The PDK used here is ASAP7 with modified .lib files: the timing, capacitance and power values were changed, while the .lef, .gds and wire RC files are unchanged. All results below are for the modified .lib, and differ from what the original PDK gives.

## config.mk

```make
export PLATFORM = asap7
export DESIGN_NAME = if_id_stage
export DESIGN_NICKNAME = d
export VERILOG_FILES = /design/src/rtl/mips_pkg.sv /design/src/rtl/if_id_stage_pc_reg.sv /design/src/rtl/if_id_stage.sv
export SDC_FILE = /design/constraint.sdc
export NUM_CORES = 1
export LEC_CHECK = 0
export BC_NLDM_LIB_FILES = /design/modified/asap7sc7p5t_AO_RVT_FF_nldm_211120.lib /design/modified/asap7sc7p5t_INVBUF_RVT_FF_nldm_220122.lib /design/modified/asap7sc7p5t_OA_RVT_FF_nldm_211120.lib /design/modified/asap7sc7p5t_SIMPLE_RVT_FF_nldm_211120.lib /design/modified/asap7sc7p5t_SEQ_RVT_FF_nldm_220123.lib
export BUFFER_PORTS_ARGS = -buffer_cell BUFx2_ASAP7_75t_R
export CAP_MARGIN = 20
export CELL_PAD_IN_SITES_DETAIL_PLACEMENT = 1
export CELL_PAD_IN_SITES_GLOBAL_PLACEMENT = 1
export CORE_MARGIN = 1
export CORE_UTILIZATION = 38
export CORNER = BC
export CTS_BUF_LIST = BUFx2_ASAP7_75t_R BUFx4_ASAP7_75t_R BUFx8_ASAP7_75t_R
export DETAILED_ROUTE_END_ITERATION = 12
export PLACE_DENSITY = 0.83
export SLEW_MARGIN = 20
export SYNTH_ARGS = -nofsm -noshare
export SYNTH_HDL_FRONTEND = slang
export SYNTH_SLANG_ARGS = --single-unit
```

## constraint.sdc

```tcl
# times in ps, capacitances in fF
create_clock -name clk -period 500 [get_ports clk]
set_clock_uncertainty 20 [all_clocks]
set_input_delay 100 -clock clk [delete_from_list [all_inputs] [get_ports clk]]
set_output_delay 100 -clock clk [all_outputs]
set_load 2 [all_outputs]
```

## src/rtl/mips_pkg.sv

```systemverilog
// Shared MIPS constants: opcodes, reset PC and the bubble instruction.
package mips_pkg;

  localparam logic [5:0] OP_RTYPE = 6'h00;
  localparam logic [5:0] OP_BEQ   = 6'h04;
  localparam logic [5:0] OP_BNE   = 6'h05;
  localparam logic [5:0] OP_ADDI  = 6'h08;
  localparam logic [5:0] OP_ANDI  = 6'h0C;
  localparam logic [5:0] OP_ORI   = 6'h0D;
  localparam logic [5:0] OP_XORI  = 6'h0E;
  localparam logic [5:0] OP_LUI   = 6'h0F;
  localparam logic [5:0] OP_LW    = 6'h23;
  localparam logic [5:0] OP_SW    = 6'h2B;

  localparam logic [31:0] DEFAULT_RESET_PC  = 32'h0040_0000;
  localparam logic [31:0] DEFAULT_NOP_INSTR = 32'h0000_0000;

  // Logical immediates take a zero-extended operand; everything else sign-extends.
  function automatic logic is_zero_ext_op(input logic [5:0] opcode);
    return (opcode == OP_ANDI) || (opcode == OP_ORI) ||
           (opcode == OP_XORI) || (opcode == OP_LUI);
  endfunction

endpackage

```

## src/rtl/if_id_stage_pc_reg.sv

```systemverilog
// Program counter with next-PC priority: reset, branch redirect, stall hold, sequential.
module pc_reg
  import mips_pkg::*;
#(
  parameter logic [31:0] RESET_PC = DEFAULT_RESET_PC
) (
  input  logic        clk,
  input  logic        rst,
  input  logic        stall,
  input  logic        branch_taken,
  input  logic [31:0] branch_target,
  output logic [31:0] pc,
  output logic [31:0] pc_plus4
);

  logic unused_target_bits;

  assign unused_target_bits = ^branch_target[1:0];
  assign pc_plus4 = pc + 32'd4;

  // A taken branch overrides stall so the redirect is never lost.
  always_ff @(posedge clk) begin
    if (rst) begin
      pc <= RESET_PC;
    end else if (branch_taken) begin
      pc <= {branch_target[31:2], 2'b00};
    end else if (!stall) begin
      pc <= pc_plus4;
    end
  end

endmodule

```

## src/rtl/if_id_stage.sv

```systemverilog
// Fetch stage plus IF/ID pipeline register, with decode field slicing and
// the extender select for the downstream immediate unit.
module if_id_stage
  import mips_pkg::*;
#(
  parameter logic [31:0] RESET_PC  = DEFAULT_RESET_PC,
  parameter logic [31:0] NOP_INSTR = DEFAULT_NOP_INSTR
) (
  input  logic        clk,
  input  logic        rst,
  input  logic        stall,
  input  logic        branch_taken,
  input  logic [31:0] branch_target,
  output logic [31:0] imem_addr,
  input  logic [31:0] imem_rdata,
  output logic        id_valid,
  output logic [31:0] id_instr,
  output logic [31:0] id_pc_plus4,
  output logic [5:0]  id_opcode,
  output logic [4:0]  id_rs,
  output logic [4:0]  id_rt,
  output logic [4:0]  id_rd,
  output logic [5:0]  id_funct,
  output logic [4:0]  sa,
  output logic [15:0] imm,
  output logic        zero_or_sign
);

  logic [31:0] pc_plus4;

  pc_reg #(.RESET_PC(RESET_PC)) u_pc_reg (
    .clk           (clk),
    .rst           (rst),
    .stall         (stall),
    .branch_taken  (branch_taken),
    .branch_target (branch_target),
    .pc            (imem_addr),
    .pc_plus4      (pc_plus4)
  );

  // Flush inserts a bubble even while stalled; the wrong-path word is discarded.
  always_ff @(posedge clk) begin
    if (rst || branch_taken) begin
      id_valid    <= 1'b0;
      id_instr    <= NOP_INSTR;
      id_pc_plus4 <= 32'h0;
    end else if (!stall) begin
      id_valid    <= 1'b1;
      id_instr    <= imem_rdata;
      id_pc_plus4 <= pc_plus4;
    end
  end

  assign id_opcode    = id_instr[31:26];
  assign id_rs        = id_instr[25:21];
  assign id_rt        = id_instr[20:16];
  assign id_rd        = id_instr[15:11];
  assign id_funct     = id_instr[5:0];
  assign sa           = id_instr[10:6];
  assign imm          = id_instr[15:0];
  assign zero_or_sign = ~is_zero_ext_op(id_opcode);

endmodule

```

## asap7_excerpts/config.mk

```make
# From asap7/config.mk (excerpt)
# The design's config.mk overrides what is set with ?=.
export DONT_USE_CELLS          = *x1p*_ASAP7* *xp*_ASAP7*
export DONT_USE_CELLS          += SDF* ICG*
export IO_PLACER_H             ?= M4
export IO_PLACER_V             ?= M5
export PLACE_DENSITY ?= 0.60
export MIN_ROUTING_LAYER       ?= M2
export MIN_CLK_ROUTING_LAYER   ?= M4
export MAX_ROUTING_LAYER       ?= M7
```

## asap7_excerpts/tech.lef

```lef
# From asap7/lef/asap7_tech_1x_201209.lef (excerpt)
LAYER M2
  TYPE ROUTING ;
  DIRECTION HORIZONTAL ;
  WIDTH 0.018 ;
  PITCH 0.045 0.036 ;
END M2
LAYER M3
  TYPE ROUTING ;
  DIRECTION VERTICAL ;
  PITCH 0.036 ;
  WIDTH 0.018 ;
END M3
LAYER M4
  TYPE ROUTING ;
  DIRECTION HORIZONTAL ;
  PITCH 0.048 ;
  WIDTH 0.024 ;
END M4
LAYER M5
  TYPE ROUTING ;
  DIRECTION VERTICAL ;
  PITCH 0.048 ;
  WIDTH 0.024 ;
END M5
LAYER M6
  TYPE ROUTING ;
  DIRECTION HORIZONTAL ;
  PITCH 0.064 ;
  WIDTH 0.032 ;
END M6
LAYER M7
  TYPE ROUTING ;
  DIRECTION VERTICAL ;
  PITCH 0.064 ;
  WIDTH 0.032 ;
  TYPE ROUTING ;
  DIRECTION VERTICAL ;
END M7
# From asap7/lef/asap7sc7p5t_28_R_1x_220121a.lef (excerpt)
SITE asap7sc7p5t
  CLASS CORE ;
  SIZE 0.054 BY 0.270 ;
END asap7sc7p5t
```

## asap7_excerpts/setRC.tcl

```tcl
# From asap7/setRC.tcl (excerpt)
# Resistance in kohm and capacitance in fF, per um of wire. Final timing uses extracted values instead.
set_layer_rc -layer M2 -resistance 4.62311E-02 -capacitance 1.84542E-01
set_layer_rc -layer M3 -resistance 3.63251E-02 -capacitance 1.53955E-01
set_layer_rc -layer M4 -resistance 2.03083E-02 -capacitance 1.89434E-01
set_layer_rc -layer M5 -resistance 1.93005E-02 -capacitance 1.71593E-01
set_layer_rc -layer M6 -resistance 1.18619E-02 -capacitance 1.76146E-01
set_layer_rc -layer M7 -resistance 1.25311E-02 -capacitance 1.47030E-01
set_wire_rc -signal -resistance 3.23151E-02 -capacitance 1.73323E-01
set_wire_rc -clock -resistance 5.13971E-02 -capacitance 1.44549E-01
```

## asap7_excerpts/modified/cells.lib

```liberty
/* Modified .lib (not the original ASAP7 values) */
/* An excerpt, not the whole library; the values are the modified ones that the flow read. Cells:
   for some kinds of gate, the type with the most instances after synthesis of the first run. It
   also covers part of the worst setup path after layout of the first run. Some of that path's arcs
   have their delay table, with only the index points near the path's slews and loads. Of an arc's
   conditions, only those that set its delay on the path are kept. The other tables are samples, cut
   to their first index points. Units and nominal conditions, the same in each file, are given once.
   Everything else is left out. */
/* /design/modified/asap7sc7p5t_AO_RVT_FF_nldm_211120.lib (modified) */
library (asap7sc7p5t_AO_RVT_FF_nldm_211120) {
  delay_model : table_lookup;
  capacitive_load_unit (1,ff);
  leakage_power_unit : "1pW";
  time_unit : "1ps";
  voltage_unit : "1V";
  nom_voltage : 0.77;
  lu_table_template (delay_template_7x7_x1) {
    variable_1 : input_net_transition;
    variable_2 : total_output_net_capacitance;
  }
  cell (AO211x2_ASAP7_75t_R) {
    area : 0.23328;
    pin (Y) {
      direction : output;
      function : "(A1 * A2) + (B) + (C)";
      timing () {
        related_pin : "C";
        timing_sense : positive_unate;
        timing_type : combinational;
        when : "(A1 * !A2 * !B)";
        cell_rise (delay_template_7x7_x1) {
          index_1 ("20, 40, 80");
          index_2 ("1.44, 2.88, 5.76");
          values ( \
            "12.3872, 13.9232, 16.5624", \
            "15.1262, 16.7259, 19.4115", \
            "18.9169, 20.6129, 23.3767" \
          );
        }
      }
    }
    pin (A1) {
      direction : input;
      capacitance : 1.1489;
    }
    pin (A2) {
      direction : input;
      capacitance : 1.08869;
    }
    pin (B) {
      direction : input;
      capacitance : 1.03935;
    }
    pin (C) {
      direction : input;
      capacitance : 1.08567;
    }
  }
  cell (AO21x1_ASAP7_75t_R) {
    area : 0.08748;
    leakage_power () {
      value : 87.7562;
    }
    pin (Y) {
      direction : output;
      function : "(A1 * A2) + (B)";
    }
    pin (A1) {
      direction : input;
      capacitance : 0.713009;
    }
    pin (A2) {
      direction : input;
      capacitance : 0.729299;
    }
    pin (B) {
      direction : input;
      capacitance : 0.729632;
    }
  }
}
/* /design/modified/asap7sc7p5t_INVBUF_RVT_FF_nldm_220122.lib (modified) */
library (asap7sc7p5t_INVBUF_RVT_FF_nldm_211120) {
  lu_table_template (delay_template_7x7_x1) {
    variable_1 : input_net_transition;
    variable_2 : total_output_net_capacitance;
  }
  power_lut_template (power_template_7x7_x1) {
    variable_1 : input_transition_time;
    variable_2 : total_output_net_capacitance;
  }
  cell (BUFx2_ASAP7_75t_R) {
    area : 0.0729;
    leakage_power () {
      value : 100.025;
    }
    pin (Y) {
      direction : output;
      function : "A";
      timing () {
        related_pin : "A";
        timing_sense : positive_unate;
        timing_type : combinational;
        cell_fall (delay_template_7x7_x1) {
          index_1 ("5, 10");
          index_2 ("23.04, 46.08, 92.16");
          values ( \
            "30.2645, 50.6204, 91.273", \
            "31.498, 51.8471, 92.4996" \
          );
        }
      }
      internal_power () {
        related_pin : "A";
        rise_power (power_template_7x7_x1) {
          index_1 ("5, 10");
          index_2 ("1.44, 2.88, 5.76");
          values ( \
            "0.191511, 0.200251, 0.209527", \
            "0.185779, 0.193389, 0.202219" \
          );
        }
      }
    }
    pin (A) {
      direction : input;
      capacitance : 0.588583;
    }
  }
  cell (INVx1_ASAP7_75t_R) {
    area : 0.04374;
    leakage_power () {
      value : 34.8993;
    }
    pin (Y) {
      direction : output;
      function : "!A";
      timing () {
        related_pin : "A";
        timing_sense : negative_unate;
        timing_type : combinational;
        cell_rise (delay_template_7x7_x1) {
          index_1 ("80, 160, 320");
          index_2 ("0.72, 1.44, 2.88");
          values ( \
            "10.7419, 14.3452, 19.9141", \
            "14.7473, 19.5307, 26.9505", \
            "20.7715, 27.078, 37.052" \
          );
        }
      }
      internal_power () {
        related_pin : "A";
        rise_power (power_template_7x7_x1) {
          index_1 ("5, 10, 20");
          index_2 ("0.72, 1.44, 2.88");
          values ( \
            "0.140503, 0.144705, 0.148153", \
            "0.13528, 0.137809, 0.140369", \
            "0.137104, 0.138092, 0.138917" \
          );
        }
      }
    }
    pin (A) {
      direction : input;
      capacitance : 0.594833;
    }
  }
}
/* /design/modified/asap7sc7p5t_OA_RVT_FF_nldm_211120.lib (modified) */
library (asap7sc7p5t_OA_RVT_FF_nldm_211120) {
  lu_table_template (delay_template_7x7_x1) {
    variable_1 : input_net_transition;
    variable_2 : total_output_net_capacitance;
  }
  cell (OA211x2_ASAP7_75t_R) {
    area : 0.11664;
    leakage_power () {
      value : 96.6856;
    }
    pin (Y) {
      direction : output;
      function : "(A1 * B * C) + (A2 * B * C)";
      timing () {
        related_pin : "A1";
        timing_sense : positive_unate;
        timing_type : combinational;
        cell_rise (delay_template_7x7_x1) {
          index_1 ("5, 10, 20");
          index_2 ("1.44, 2.88");
          values ( \
            "20.327, 23.3557", \
            "21.8176, 24.7459", \
            "24.6877, 27.687" \
          );
        }
      }
    }
    pin (A1) {
      direction : input;
      capacitance : 0.654811;
    }
    pin (A2) {
      direction : input;
      capacitance : 0.690207;
    }
    pin (B) {
      direction : input;
      capacitance : 0.528791;
    }
    pin (C) {
      direction : input;
      capacitance : 0.541186;
    }
  }
}
/* /design/modified/asap7sc7p5t_SIMPLE_RVT_FF_nldm_211120.lib (modified) */
library (asap7sc7p5t_SIMPLE_RVT_FF_nldm_250407) {
  lu_table_template (delay_template_7x7) {
    variable_1 : input_net_transition;
    variable_2 : total_output_net_capacitance;
  }
  cell (AND2x2_ASAP7_75t_R) {
    area : 0.08748;
    cell_leakage_power : 81.3367;
    leakage_power () {
      value : 81.3367;
    }
    pin (Y) {
      direction : output;
      function : "(A * B)";
      timing () {
        related_pin : "A";
        timing_sense : positive_unate;
        timing_type : combinational;
        cell_rise (delay_template_7x7) {
          index_1 ("10, 20, 40");
          index_2 ("23.04, 46.08");
          values ( \
            "44.3526, 73.8962", \
            "46.0847, 75.625", \
            "48.7586, 78.2936" \
          );
        }
      }
    }
    pin (A) {
      direction : input;
      capacitance : 0.627735;
    }
    pin (B) {
      direction : input;
      capacitance : 0.640482;
    }
  }
  cell (AND5x1_ASAP7_75t_R) {
    area : 0.11664;
    pin (Y) {
      direction : output;
      function : "(A * B * C * D * E)";
      timing () {
        related_pin : "C";
        timing_sense : positive_unate;
        timing_type : combinational;
        cell_rise (delay_template_7x7) {
          index_1 ("80, 160, 320");
          index_2 ("5.76, 11.52, 23.04");
          values ( \
            "49.9322, 65.6532, 95.4063", \
            "55.756, 71.4948, 101.366", \
            "63.9632, 79.9496, 109.858" \
          );
        }
      }
    }
    pin (A) {
      direction : input;
      capacitance : 0.628017;
    }
    pin (B) {
      direction : input;
      capacitance : 0.578353;
    }
    pin (C) {
      direction : input;
      capacitance : 0.576785;
    }
    pin (D) {
      direction : input;
      capacitance : 0.576427;
    }
    pin (E) {
      direction : input;
      capacitance : 0.62205;
    }
  }
  cell (NAND2x1_ASAP7_75t_R) {
    area : 0.08748;
    cell_leakage_power : 81.7855;
    leakage_power () {
      value : 81.7855;
    }
    pin (Y) {
      direction : output;
      function : "(!A) + (!B)";
      timing () {
        related_pin : "A";
        timing_sense : negative_unate;
        timing_type : combinational;
        cell_rise (delay_template_7x7) {
          index_1 ("5, 10, 20");
          index_2 ("0.72, 1.44, 2.88");
          values ( \
            "8.76308, 11.0256, 15.4237", \
            "10.6152, 12.8913, 17.3193", \
            "13.8926, 16.6007, 21.2033" \
          );
        }
      }
    }
    pin (A) {
      direction : input;
      capacitance : 1.01424;
    }
    pin (B) {
      direction : input;
      capacitance : 1.01572;
    }
  }
  cell (NOR2x1_ASAP7_75t_R) {
    area : 0.08748;
    cell_leakage_power : 62.3871;
    leakage_power () {
      value : 62.3871;
    }
    pin (Y) {
      direction : output;
      function : "(!A * !B)";
      timing () {
        related_pin : "A";
        timing_sense : negative_unate;
        timing_type : combinational;
        cell_rise (delay_template_7x7) {
          index_1 ("5, 10");
          index_2 ("0.72, 1.44, 2.88");
          values ( \
            "6.45256, 8.24906, 11.7628", \
            "7.61158, 9.46542, 12.9967" \
          );
        }
      }
    }
    pin (A) {
      direction : input;
      capacitance : 1.10033;
    }
    pin (B) {
      direction : input;
      capacitance : 1.11523;
    }
  }
  cell (OR2x2_ASAP7_75t_R) {
    area : 0.08748;
    cell_leakage_power : 91.8471;
    leakage_power () {
      value : 91.8471;
    }
    pin (Y) {
      direction : output;
      function : "(A) + (B)";
      timing () {
        related_pin : "A";
        timing_sense : positive_unate;
        timing_type : combinational;
        cell_rise (delay_template_7x7) {
          index_1 ("5, 10, 20");
          index_2 ("1.44, 2.88, 5.76");
          values ( \
            "12.8553, 14.9751, 18.712", \
            "14.26, 16.3742, 20.1181", \
            "16.9073, 19.0215, 22.7554" \
          );
        }
      }
    }
    pin (A) {
      direction : input;
      capacitance : 0.499484;
    }
    pin (B) {
      direction : input;
      capacitance : 0.497677;
    }
  }
  cell (TIELOx1_ASAP7_75t_R) {
    area : 0.04374;
    cell_leakage_power : 1.48248;
    leakage_power () {
      value : 1.48248;
    }
    pin (L) {
      direction : output;
      function : "0";
    }
  }
  cell (XNOR2x2_ASAP7_75t_R) {
    area : 0.16038;
    cell_leakage_power : 148.19;
    leakage_power () {
      value : 148.19;
    }
    pin (Y) {
      direction : output;
      function : "(A * B) + (!A * !B)";
      timing () {
        related_pin : "A";
        timing_sense : non_unate;
        timing_type : combinational;
        cell_rise (delay_template_7x7) {
          index_1 ("5, 10, 20");
          index_2 ("1.44, 2.88");
          values ( \
            "14.9294, 16.5619", \
            "15.7613, 17.3977", \
            "17.2173, 18.8516" \
          );
        }
      }
    }
    pin (A) {
      direction : input;
      capacitance : 1.158;
    }
    pin (B) {
      direction : input;
      capacitance : 1.08534;
    }
  }
}
/* /design/modified/asap7sc7p5t_SEQ_RVT_FF_nldm_220123.lib (modified) */
library (asap7sc7p5t_SEQ_RVT_FF_nldm_220123) {
  lu_table_template (delay_template_7x7) {
    variable_1 : input_net_transition;
    variable_2 : total_output_net_capacitance;
  }
  power_lut_template (passive_power_template_7x1) {
    variable_1 : input_transition_time;
  }
  cell (DFFHQNx1_ASAP7_75t_R) {
    area : 0.2916;
    leakage_power () {
      value : 245.638;
    }
    pin (QN) {
      direction : output;
      function : "IQN";
      timing () {
        related_pin : "CLK";
        timing_sense : non_unate;
        timing_type : rising_edge;
        cell_rise (delay_template_7x7) {
          index_1 ("5, 10, 20");
          index_2 ("0.72, 1.44");
          values ( \
            "34.7675, 38.1988", \
            "36.3876, 39.7779", \
            "39.0285, 42.4618" \
          );
        }
      }
    }
    pin (CLK) {
      direction : input;
      capacitance : 0.50113;
      internal_power () {
        when : "(!D * !QN)";
        fall_power (passive_power_template_7x1) {
          index_1 ("5, 10");
          values ( \
            "0.481759, 0.47787" \
          );
        }
      }
    }
    pin (D) {
      direction : input;
      capacitance : 0.596496;
    }
    ff (IQN,IQNN) {
      clocked_on : "CLK";
      next_state : "!D";
    }
  }
}
```

The following results are with the modified .lib, not the original.
; Word level (Yosys, flattened, before mapping)
; Index checks and enable logic that the tools add are counted.
[word_totals]
regBits = 97
inputBits = 68
out_inout_bits = 146
[classes]
add_sub_neg = 1
n_eq_ne = 5
mux = 2
bitwise_logic = 1
n_reduce_logical = 5
[ops]
columns = operator, count
row1 = two-way mux 32 bit, 2
row2 = adder 32 x 3 -> 32 bit (second input constant), 1
row3 = equality test 6 x 4 -> 1 bit (second input constant), 4
row4 = logical OR 1 bit, 4
row5 = inequality test 2 x 1 -> 1 bit (second input constant), 1
row6 = OR reduction 2 bit, 1
row7 = inverter 1 bit, 1

; Longest topological paths before layout
; Gate-level depths: netlist of the first run.
[depth]
ltp_word = 5
depth_mapped = 7
depth_no_buf = 5

; Modules after synthesis
; From an unflattened synthesis of the first run, not the netlist that was laid out.
[unflattened]
hier_cells = 626
area_unflattened_um2 = 75.641
[by_module_without_submodules]
columns = module, instances, cells_per_inst, area_per_inst_um2
row1 = if_id_stage, 1, 332, 40.970
row2 = pc_reg, 1, 294, 34.671

; Least setup slack after synthesis of the first run
; OpenSTA, ideal clock, no wires.
[synth_path]
path_type = input -> register
start = input branch_taken
end = register u_pc_reg.pc[31]
setup_time_ps = 15.3
t_arrival_ps = 185.2
required_time_ps = 464.7
slack_ps = 279.5
cell_stages = 5
n_path_buf = 1
path_cell_list = NOR2x1 > AND2x2 > BUFx2 > AND5x1 > AO211x2
[synth_via]
elab_chain_len = 1
word_cells_on_any_way = 2
classes_between = eq/ne: 1 / mux: 1
[synth_lines]
columns = element, line_no
row1 = from (decl), if_id_stage.sv:12  ; input logic branch_taken,
row2 = inequality test 2 x 1 -> 1 bit (no source line) / two-way mux 32 bit (equally long branches), --
row3 = to (signal assigned), if_id_stage_pc_reg.sv:26  ; pc <= {branch_target[31:2], 2'b00};
row4 = to (signal assigned), if_id_stage_pc_reg.sv:28  ; pc <= pc_plus4;
row5 = to (decl), if_id_stage_pc_reg.sv:12  ; output logic [31:0] pc,
; Parallel ways exist; a longest one is shown, timed or not.
; A chain may end at the register's enable or synchronous reset.

; Final worst setup path of the first run
[layout_path]
start = input stall
end = register u_pc_reg.pc[31]
[layout_via]
elab_chain_len = 1
[layout_lines]
columns = element, line_no
row1 = from (decl), if_id_stage.sv:11  ; input logic stall,
row2 = inequality test 2 x 1 -> 1 bit (no source line), --
; No other way between the ends.

; Cells and area after synthesis of the first run, for the excerpt's cell types
[synth_cells_by_type]
columns = cell_type, count, area_um2
row1 = INVx1, 97, 4.243
row2 = DFFHQNx1, 93, 27.119
row3 = BUFx2, 78, 5.686
row4 = OR2x2, 41, 3.587
row5 = OA211x2, 36, 4.199
row6 = XNOR2x2, 17, 2.726
row7 = AO21x1, 17, 1.487
row8 = AND2x2, 14, 1.225
row9 = NOR2x1, 12, 1.050
row10 = NAND2x1, 8, 0.700
row11 = AO211x2, 1, 0.233
row12 = AND5x1, 1, 0.117
row13 = TIELOx1, 1, 0.044
row14 = types not in the excerpt (18), 100, 12.189
row15 = total, 516, 64.604

; Slew, load and delay along the final worst setup path of the first run
; Extracted parasitics: loads include the wires, and delays are computed at the effective capacitance, not at the whole load.
[layout_path_start]
path_type = input -> register
input_arrival_ps = 100.0
[layout_arcs]
columns = cell_type, arc, edges, input_wire_delay_ps, input_transition_ps, output_load_fF, cell_delay_ps, out_arrival_ps
row1 = BUFx2, A -> Y, fall -> fall, 0.1, 0.3, 39.01, 37.6, 137.7
row2 = INVx1, A -> Y, fall -> rise, 6.5, 86.7, 1.42, 14.6, 158.8
row3 = AND2x2, A -> Y, rise -> rise, 0.1, 17.9, 31.71, 46.8, 205.7
row4 = AND5x1, C -> Y, rise -> rise, 17.8, 117.3, 1.99, 42.3, 265.8
row5 = AO211x2, C -> Y, rise -> rise, 0.2, 20.1, 0.67, 11.6, 277.5
[layout_capture]
t_arrival_ps = 277.6
required_time_ps = 509.4
slack_ps = 231.8

The following results are with the modified .lib, not the original.
==> results_dict.tcl, run 1 <==
set metrics [dict create \
    status "finished, final reports clean" \
    firstDrtPassIters 4 \
    syn_avg_cell_area_um2 0.125 \
    seqCellArea_um2 27.1 \
    final_nets 726 \
    netlist_area_um2 64.6 \
    drv_cap 0 \
    fp.dieH_um 15.0 \
    overflow 0 \
    min_path_type "flop to flop" \
    path_cells "BUFx2 -> INVx1 -> AND2x2 -> AND5x1 -> AO211x2" \
    synth.distinct_cells 31 \
    final_cell_mix "BUFx2, INVx1, DFFHQNx1, OR2x2, OA211x2" \
    n_antenna_cell 0 \
    cp-start-kind "input pin" \
    crit_family "simple AND/OR/NAND/NOR gates" \
    yosysTopAreaCellShare 0.420 \
    path_buf_inv 2 \
    synthTopCellsByArea "DFFHQNx1, BUFx2, INVx1" \
    max-slew-margin-rel 0.597 \
    place_hpwl_um 1300 \
    dr.first_iter.drc_count 136 \
    synthSimpleGateAreaFrac 0.162 \
    drive_gt1_frac 0.538 \
    slew_viol_final 0 \
    mostFrequentLayoutCell "BUFx2" \
    yosysTopAreaCell "DFFHQNx1" \
    grt_usage 0.0910 \
    tns_ps 0 \
    postCtsSetupBuffers 0 \
    grt_pass1_wl_um 2630 \
    grt_pass1_vias 4945 \
    clock-root-buffer "BUFx4" \
    place.port_buffers 207 \
    cp_max_fo 52 \
    tightestPinTransition_ps 129 \
    clk_latency_ps 37 \
    period_minus_slack_ps 268 \
    synth_comb_area_leader "compound AO/OA/AOI/OAI gates" \
    drc 0 \
    path_clk_slew_ps 17 \
    gp_congestion 0.553 \
    cts_sinks 93 \
    largest_reg_flops 32 \
    core_area_um2 164 \
    synth_xor_area_frac 0.0447 \
    synth_compound_area_frac 0.213 \
    yosys_warnings 1 \
    io_pins 214 \
    p_leak_nw 60.1 \
    synthAdderAreaFrac 0 \
    routedWlPerCell_um 2.27 \
    min_period_over_period 0.536 \
    die_w_um 15.0 \
    rsz0062_at_grt "false" \
    cellPowerDensity_nw_per_um2 5730 \
    end_kind "flop" \
    yosys_register_bits 93 \
    via_per_inst 6.65 \
    cts_tree "done" \
    fillers 1152 \
    num_vias 5033 \
    cts.hold.buffers_added 0 \
    cts_made_buffers 9 \
    fmax_ghz 3.73 \
    dieArea_um2 226 \
    hold_viol 0 \
    holdWs_ps 16.2 \
    setup_violations 0 \
    drt-total-wl_um 1720 \
    cts_resized 0 \
    critical_path_class "input pin to flop" \
    cp_slowest_stage_delay_ps 47 \
    rows 47 \
    synth-seq-area-share 0.420 \
    crit_path_top_delay_cell "AND2x2" \
    cts-root-to-sink-buffers 2 \
    syn2layout_area_growth_pct 21.7 \
    start_util 0.393 \
    h-tree-depth 3 \
    critPathRequiredTime_ps 509 \
    drtAntennaViolNets 0 \
    max-vdd-ir-drop_mv 1.63 \
    multi_input_area_um2 27.1 \
    grt_max_degree 53 \
    power.total_w 0.000450 \
    crit_arrival_ps 278 \
    syn_inst 516 \
]
[cells by family after synthesis]
kind of cell           count (synthesis)
AND/OR/NAND/NOR                      115
AO/OA/AOI/OAI                        111
buffers and inverters                178
XOR/XNOR                              18
flip-flops                            93
other                                  1
[power by group]
group,total (W),internal (W),switching (W),leakage (nW)
registers,0.000204,0.000194,0.00000983,24.7
clock network,0.000158,0.0000581,0.000100,1.50
logic,0.0000881,0.0000389,0.0000492,33.9
[final timing paths]
check | from | to | slack (ps) | depth (start not counted)
setup reg to reg | u_pc_reg.pc[5] | id_pc_plus4[30] | 260 | 5
setup / recovery | stall | u_pc_reg.pc[31] | 232 | 5
hold / removal | id_pc_plus4[18] | id_pc_plus4[18] | 16 | 2
hold reg to reg | id_pc_plus4[18] | id_pc_plus4[18] | 16 | 2
[cell usage after synthesis]
cell type and count:
AO32x1 11, NOR2x1 12, OR4x1 13, OR5x1 4, AND3x1 7, OA21x2 6, AND2x2 14, OR2x2 41
OR4x2 1, BUFx2 78, XOR2x2 1, BUFx3 1, XNOR2x2 17, AND5x1 1, AO222x2 12, INVx1 97
NAND2x1 8, OR3x1 13, AO211x2 1, DFFHQNx1 93, TIELOx1 1, AO32x2 1, AO21x1 17, OA211x2 36
AO221x1 8, AOI211x1 1, OR3x4 1, BUFx6f 2, AO31x2 1, AO22x1 12, OAI21x1 5
[layout make-up]
type / count / share of cell area
Sequential cell: 93 / 0.345
Timing Repair Buffer: 209 / 0.194
Tie cell: 4 / 0.00223
Inverter: 97 / 0.0540
Multi-Input combinational cell: 244 / 0.345
Tap cell: 94 / 0.0349
Clock inverter: 5 / 0.00835
Clock buffer: 11 / 0.0161
[tightest hold or removal path, cell delays in order (launching register included)]
cell	delay (ps)
DFFHQNx1	37
INVx1	5
AO32x1	8
[routing by layer]
layer | vias to the layer above | GRT usage | routed length, um
M4 | 82 | 0.0437 | 203
M3 | 349 | 0.162 | 734
M2 | 2648 | 0.212 | 712
M7 | - | 0 | 0
M1 | 1954 | - | -
M5 | 0 | 0.0315 | 69
M6 | 0 | 0 | 0
[per-stage QoR]
stage | worst slack (ps) | std cells | instance area, um2 | util
after floorplan | 280 | 519 | 64.7 | -
after global placement | 196 | 741 | 76.7 | 0.466
after detailed placement | 195 | 741 | 76.7 | 0.466
after CTS | 241 | 757 | 78.6 | 0.478
after global routing | 226 | 757 | 78.6 | 0.478
final | 232 | 757 | 78.6 | 0.478
Power figures use the tool's default switching activity.
==> run 2, diff against run 1 <==
- ABC_AREA: default -> 1
- PLACE_DENSITY: 0.83 -> 0.81
- clock period: 500 -> 263 ps (I/O delays scaled with it)
The following results are with the modified .lib, not the original.
==> run 2 against run 1 <==
  * Die area rose by 15%
  * Sequential share of layout area fell by 4.9 points
  * Non-clock buffer count rose by 21
  * Synthesized area rose by 17%
  * Global-route usage fell by 0.26 points
  * Final cell count rose by 22%
==> results_dict.tcl, run 2 <==
set metrics [dict create \
    cp-start-kind "flop" \
    min_path_type "input pin to flop" \
    cts_sinks 93 \
    place_hpwl_um 1480 \
    synth-seq-area-share 0.358 \
    critPathRequiredTime_ps 274 \
    syn_avg_cell_area_um2 0.116 \
    cp_max_fo 11 \
    syn_inst 651 \
    drive_gt1_frac 0.429 \
    grt_max_degree 40 \
    crit_arrival_ps 218 \
    cts_made_buffers 9 \
    cellPowerDensity_nw_per_um2 9440 \
    grt_pass1_wl_um 2940 \
    end_kind "flop" \
    gp_congestion 0.546 \
    setup_violations 0 \
    via_per_inst 6.42 \
    cts-root-to-sink-buffers 2 \
    m3WireLength_um 871 \
    power.total_w 0.000864 \
    largest_reg_flops 32 \
    grt_usage 0.0884 \
    num_vias 5943 \
    drtAntennaViolNets 0 \
    yosys_register_bits 93 \
    final_cell_mix "BUFx2, INVx1, DFFHQNx1, NOR2x1, OA21x2" \
    grt_pass1_vias 5764 \
    die_w_um 16.1 \
    period_minus_slack_ps 207 \
    cts_tree "done" \
    max-vdd-ir-drop_mv 3.27 \
    synth.distinct_cells 28 \
    min_period_over_period 0.787 \
    clock-root-buffer "BUFx4" \
    tightestPinTransition_ps 67.8 \
    final_nets 885 \
    rows 52 \
    hold_viol 0 \
    synth-main-ff-cell "DFFHQNx1" \
    h-tree-depth 3 \
    rsz0062_at_grt "false" \
    fillers 1406 \
    start_util 0.383 \
    p_leak_nw 67.0 \
    async_reset_ff_frac 0 \
    status "finished, final reports clean" \
    dr.first_iter.drc_count 71 \
    clk_latency_ps 38 \
    fmax_ghz 4.83 \
    yosysTopAreaCell "DFFHQNx1" \
    io_pins 214 \
    path_clk_slew_ps 17 \
    max-slew-margin-rel 0.788 \
    core_area_um2 198 \
    syn2layout_area_growth_pct 20.7 \
    tns_ps 0 \
    yosysTopAreaCellShare 0.358 \
    drt-total-wl_um 1900 \
    fp.dieH_um 16.1 \
    synthTopCellsByArea "DFFHQNx1, INVx1, BUFx2" \
    yosysMostFrequentCell "INVx1" \
    wl_m4_um 162 \
    wl_m2_um 756 \
    synthTopCellsByCount "INVx1, DFFHQNx1, BUFx2" \
    overflow 0 \
    drv_cap 0 \
    place.port_buffers 207 \
    yosys_warnings 1 \
    slew_viol_final 0 \
    netlist_area_um2 75.8 \
    n_antenna_cell 0 \
    dieArea_um2 260 \
    critical_path_class "flop to flop" \
    drc 0 \
    mostFrequentLayoutCell "BUFx2" \
    firstDrtPassIters 3 \
    routedWlPerCell_um 2.06 \
]
==> run 2: changes by cell type after synthesis, moves of 31 or more <==
| cell | delta |
|---|---|
| AOI21x1 | +40 |
| INVx1 | +54 |
| NOR2x1 | +31 |
| OA211x2 | -36 |
| OA21x2 | +35 |
| OR2x2 | -41 |
==> run 2: metrics by stage <==
stage               utilization  setup slack, ps  instance area, um2  std cells  hold WS, ps
finish                    0.462             56.1                91.5        926         2.84
global route              0.462             49.3                91.5        926       0.0995
CTS                       0.462             55.8                91.4        925         1.46
detailed placement        0.450             52.6                89.0        896         15.9
global placement          0.450             54.9                89.0        896         15.6
floorplan                     -             80.1                75.9        654         18.4
==> run 2: final timing paths <==
kind,endpoint,startpoint,depth (start not counted),slack (ps)
hold / removal,u_pc_reg.pc[23],branch_target[23],4,3
setup reg to reg,u_pc_reg.pc[29],u_pc_reg.pc[2],7,56
hold reg to reg,id_pc_plus4[2],id_pc_plus4[2],2,16
setup / recovery,u_pc_reg.pc[29],u_pc_reg.pc[2],7,56
==> run 2: repair_timing <==
action | 4_1_cts | 5_1_grt
resized for setup | 0 | 0
hold buffers | 13 | 1
setup buffers | 0 | 0
hold endpoints to repair | 13 | 1
==> run 2: report_power, final <==
part	total [W]	leakage, nW	switching, W	internal (W)
clock network	0.000279	1.24	0.000192	0.0000869
logic	0.000201	41.0	0.000127	0.0000743
registers	0.000384	24.7	0.0000158	0.000368
total	0.000864	67.0	0.000335	0.000529
==> run 2: critical path, stage by stage (launching register included) <==
cell and delay [ps]:
DFFHQNx1 55, NOR2x2 21, INVx3 8, NOR2x2 12
NAND2x2 16, NOR2x2 28, NAND2x2 24, AO31x2 11
==> run 2: layout make-up <==
class / instances / area (um2) / share of cell area
multi-input combinational: 302 / 34.6 / 0.378
sequential: 93 / 27.1 / 0.296
timing repair buffer: 230 / 17.0 / 0.185
inverter: 177 / 8.18 / 0.0894
tap: 104 / 3.03 / 0.0331
clock buffer: 10 / 0.991 / 0.0108
clock inverter: 6 / 0.510 / 0.00558
tie: 4 / 0.175 / 0.00191
==> run 2: logic make-up (layout without fill, tap and decap cells) <==
family                    Yosys count  after routing  synth area share
xor gates and xnor gates            1              1           0.00212
DFF                                93             93             0.358
AOI/OAI and AO/OA                 180            180             0.294
and+or+nand+nor                   121            121             0.160
buffers and inverters             255            423             0.186
other                               1              4          0.000577
==> run 2: routing by layer <==
layer	up-vias	global-route usage	share of wire
M7	-	0	0
M6	0	0	0
M5	0	0.0372	0.059
M4	138	0.0255	0.085
M3	351	0.176	0.46
M2	3126	0.193	0.40
M1	2328	-	-
==> run 3, diff against run 2 <==
- clock period: 263 -> 215 ps (I/O delays scaled with it)
The following results are with the modified .lib, not the original.
==> run 3 against run 2 <==
  * Maximum frequency increased by 6.1%
  * Hold slack got worse by 0.38 ps
  * Sequential power grew 22%
  * Combinational power is 34% higher
  * Utilization rose by 2.1 points
==> results_dict.tcl, run 3 (same netlist as run 2, synthesis figures left out) <==
set metrics [dict create \
    status "finished, final reports clean" \
    critPathLaunch "u_pc_reg.pc[3]" \
    slew_viol_final 0 \
    drt-total-wl_um 1980 \
    clk_latency_ps 37 \
    max-slew-margin-rel 0.810 \
    min_path_type "input pin to flop" \
    hold_viol 0 \
    setup_violations 0 \
    tightestPinTransition_ps 60.9 \
    core_area_um2 198 \
    drive_gt1_frac 0.465 \
    place_hpwl_um 1510 \
    cts_sinks 93 \
    internal_power_w 0.000662 \
    drc 0 \
    pwr-share-comb 0.252 \
    p_leak_nw 70.4 \
    final_nets 940 \
    cts_made_buffers 9 \
    cts_tree "done" \
    reg2reg_to "u_pc_reg.pc[21]" \
    dieArea_um2 260 \
    max-vdd-ir-drop_mv 3.19 \
    rsz0062_at_grt "false" \
    top_usage_layer "M2" \
    postCtsSetupBuffers 0 \
    path_clk_slew_ps 17 \
    clock-root-buffer "BUFx4" \
    hold_path_depth 5 \
    cp_max_fo 5 \
    rows 52 \
    fillers 1449 \
    seqCellArea_um2 27.1 \
    hold_end "u_pc_reg.pc[23]" \
    net-switching-power_w 0.000405 \
    final_cell_mix "BUFx2, INVx1, DFFHQNx1, NOR2x1, OA21x2" \
    crit_arrival_ps 204 \
    cellPowerDensity_nw_per_um2 11200 \
    min_period_over_period 0.907 \
    routedWlPerCell_um 2.02 \
    overflow 0 \
    p_seq_frac 0.439 \
    grt_max_degree 36 \
    dr.first_iter.drc_count 49 \
    start_util 0.383 \
    syn2layout_area_growth_pct 26.2 \
    fp.dieH_um 16.1 \
    cp-start-kind "flop" \
    end_kind "flop" \
    cts-root-to-sink-buffers 2 \
    gp_congestion 0.548 \
    num_vias 6208 \
    grt_pass1_vias 6133 \
    grt_pass1_wl_um 3100 \
    place.port_buffers 207 \
    power.share.switching 0.379 \
    critical_path_class "flop to flop" \
    tns_ps 0 \
    firstDrtPassIters 2 \
    fmax_ghz 5.13 \
    n_antenna_cell 0 \
    grt_usage 0.0928 \
    die_w_um 16.1 \
    drv_cap 0 \
    period_minus_slack_ps 195 \
    grt_util_m3 0.183 \
    hp-start "branch_target[23]" \
    fin_util 0.483 \
    h-tree-depth 3 \
    reg2reg_depth 10 \
    io_pins 214 \
    use_m2 0.206 \
    ff2ff_setup_slack_ps 20 \
    r2r-start "u_pc_reg.pc[3]" \
    via_per_inst 6.33 \
    critPathRequiredTime_ps 224 \
    mostFrequentLayoutCell "BUFx2" \
    gr-usage-m4 0.0249 \
    drtAntennaViolNets 0 \
    pwr-share-clk 0.309 \
    largest_reg_flops 32 \
    multi_input_area_um2 34.6 \
]
==> run 3: cell count changes in the layout (fill, tap and decap cells not counted) <==
cell    previous run  this run
BUFx2            222       269
BUFx3              8        15
INVx3              4         3
INVx5              1         0
BUFx6f             1         3
==> run 3: metrics by stage <==
stage / total power, W / setup slack [ps] / std cells / hold WS [ps] / area (um2)
6_report: 0.00107 / 20.1 / 980 / 2.46 / 95.7
3_5_place_dp: 0.000731 / 18.0 / 905 / 15.9 / 89.9
4_1_cts: 0.00107 / 21.4 / 980 / 1.73 / 95.7
2_1_floorplan: 0.000656 / 32.1 / 654 / 18.4 / 75.9
5_1_grt: 0.00111 / 12.8 / 980 / 1.91 / 95.7
3_3_place_gp: 0.000729 / 19.4 / 905 / 15.5 / 89.9
==> run 3: worst max path at each step <==
stage | slack (ps) | to
floorplan | 32 | id_pc_plus4[31]
global placement | 19 | id_pc_plus4[21]
detailed placement | 18 | u_pc_reg.pc[21]
CTS | 21 | u_pc_reg.pc[21]
global route | 13 | id_pc_plus4[21]
finish | 20 | u_pc_reg.pc[21]
==> run 3: cell type report <==
cell class                 instances  share of cell area
multi-input combinational        302               0.361
sequential                        93               0.283
timing repair buffer             285               0.222
inverter                         177              0.0855
tap                              104              0.0317
clock buffer                      11              0.0111
clock inverter                     4             0.00351
tie                                4             0.00183
==> run 3: power groups by stage <==
stage / clock, W / combinational [W] / sequential (W)
finish: 0.000330 / 0.000269 / 0.000469
global route: 0.000354 / 0.000283 / 0.000470
CTS: 0.000335 / 0.000270 / 0.000469
detailed placement: 0 / 0.000248 / 0.000484
global placement: 0 / 0.000246 / 0.000483
floorplan: 0 / 0.000174 / 0.000482
==> run 3: routing by layer <==
metal,vias up,part of all wire,wire (um)
M7,-,0,0
M6,0,0,0
M5,0,0.064,127
M4,142,0.078,154
M3,356,0.46,913
M2,3273,0.40,783
M1,2437,-,-
==> run 3: what timing repair did <==
item,4_1_cts,5_1_grt
resized for setup,0,0
hold endpoints to repair,45,0
hold buffers,60,0
==> run 3: critical path: stages (launching register included) <==
cell and delay [ps]:
DFFHQNx1 51, NOR2x2 18, INVx3 7, NOR2x2 12, NAND2x2 17, NOR2x2 17, BUFx3 17, AO21x1 10
INVx1 8, AOI21x1 5, INVx2 3
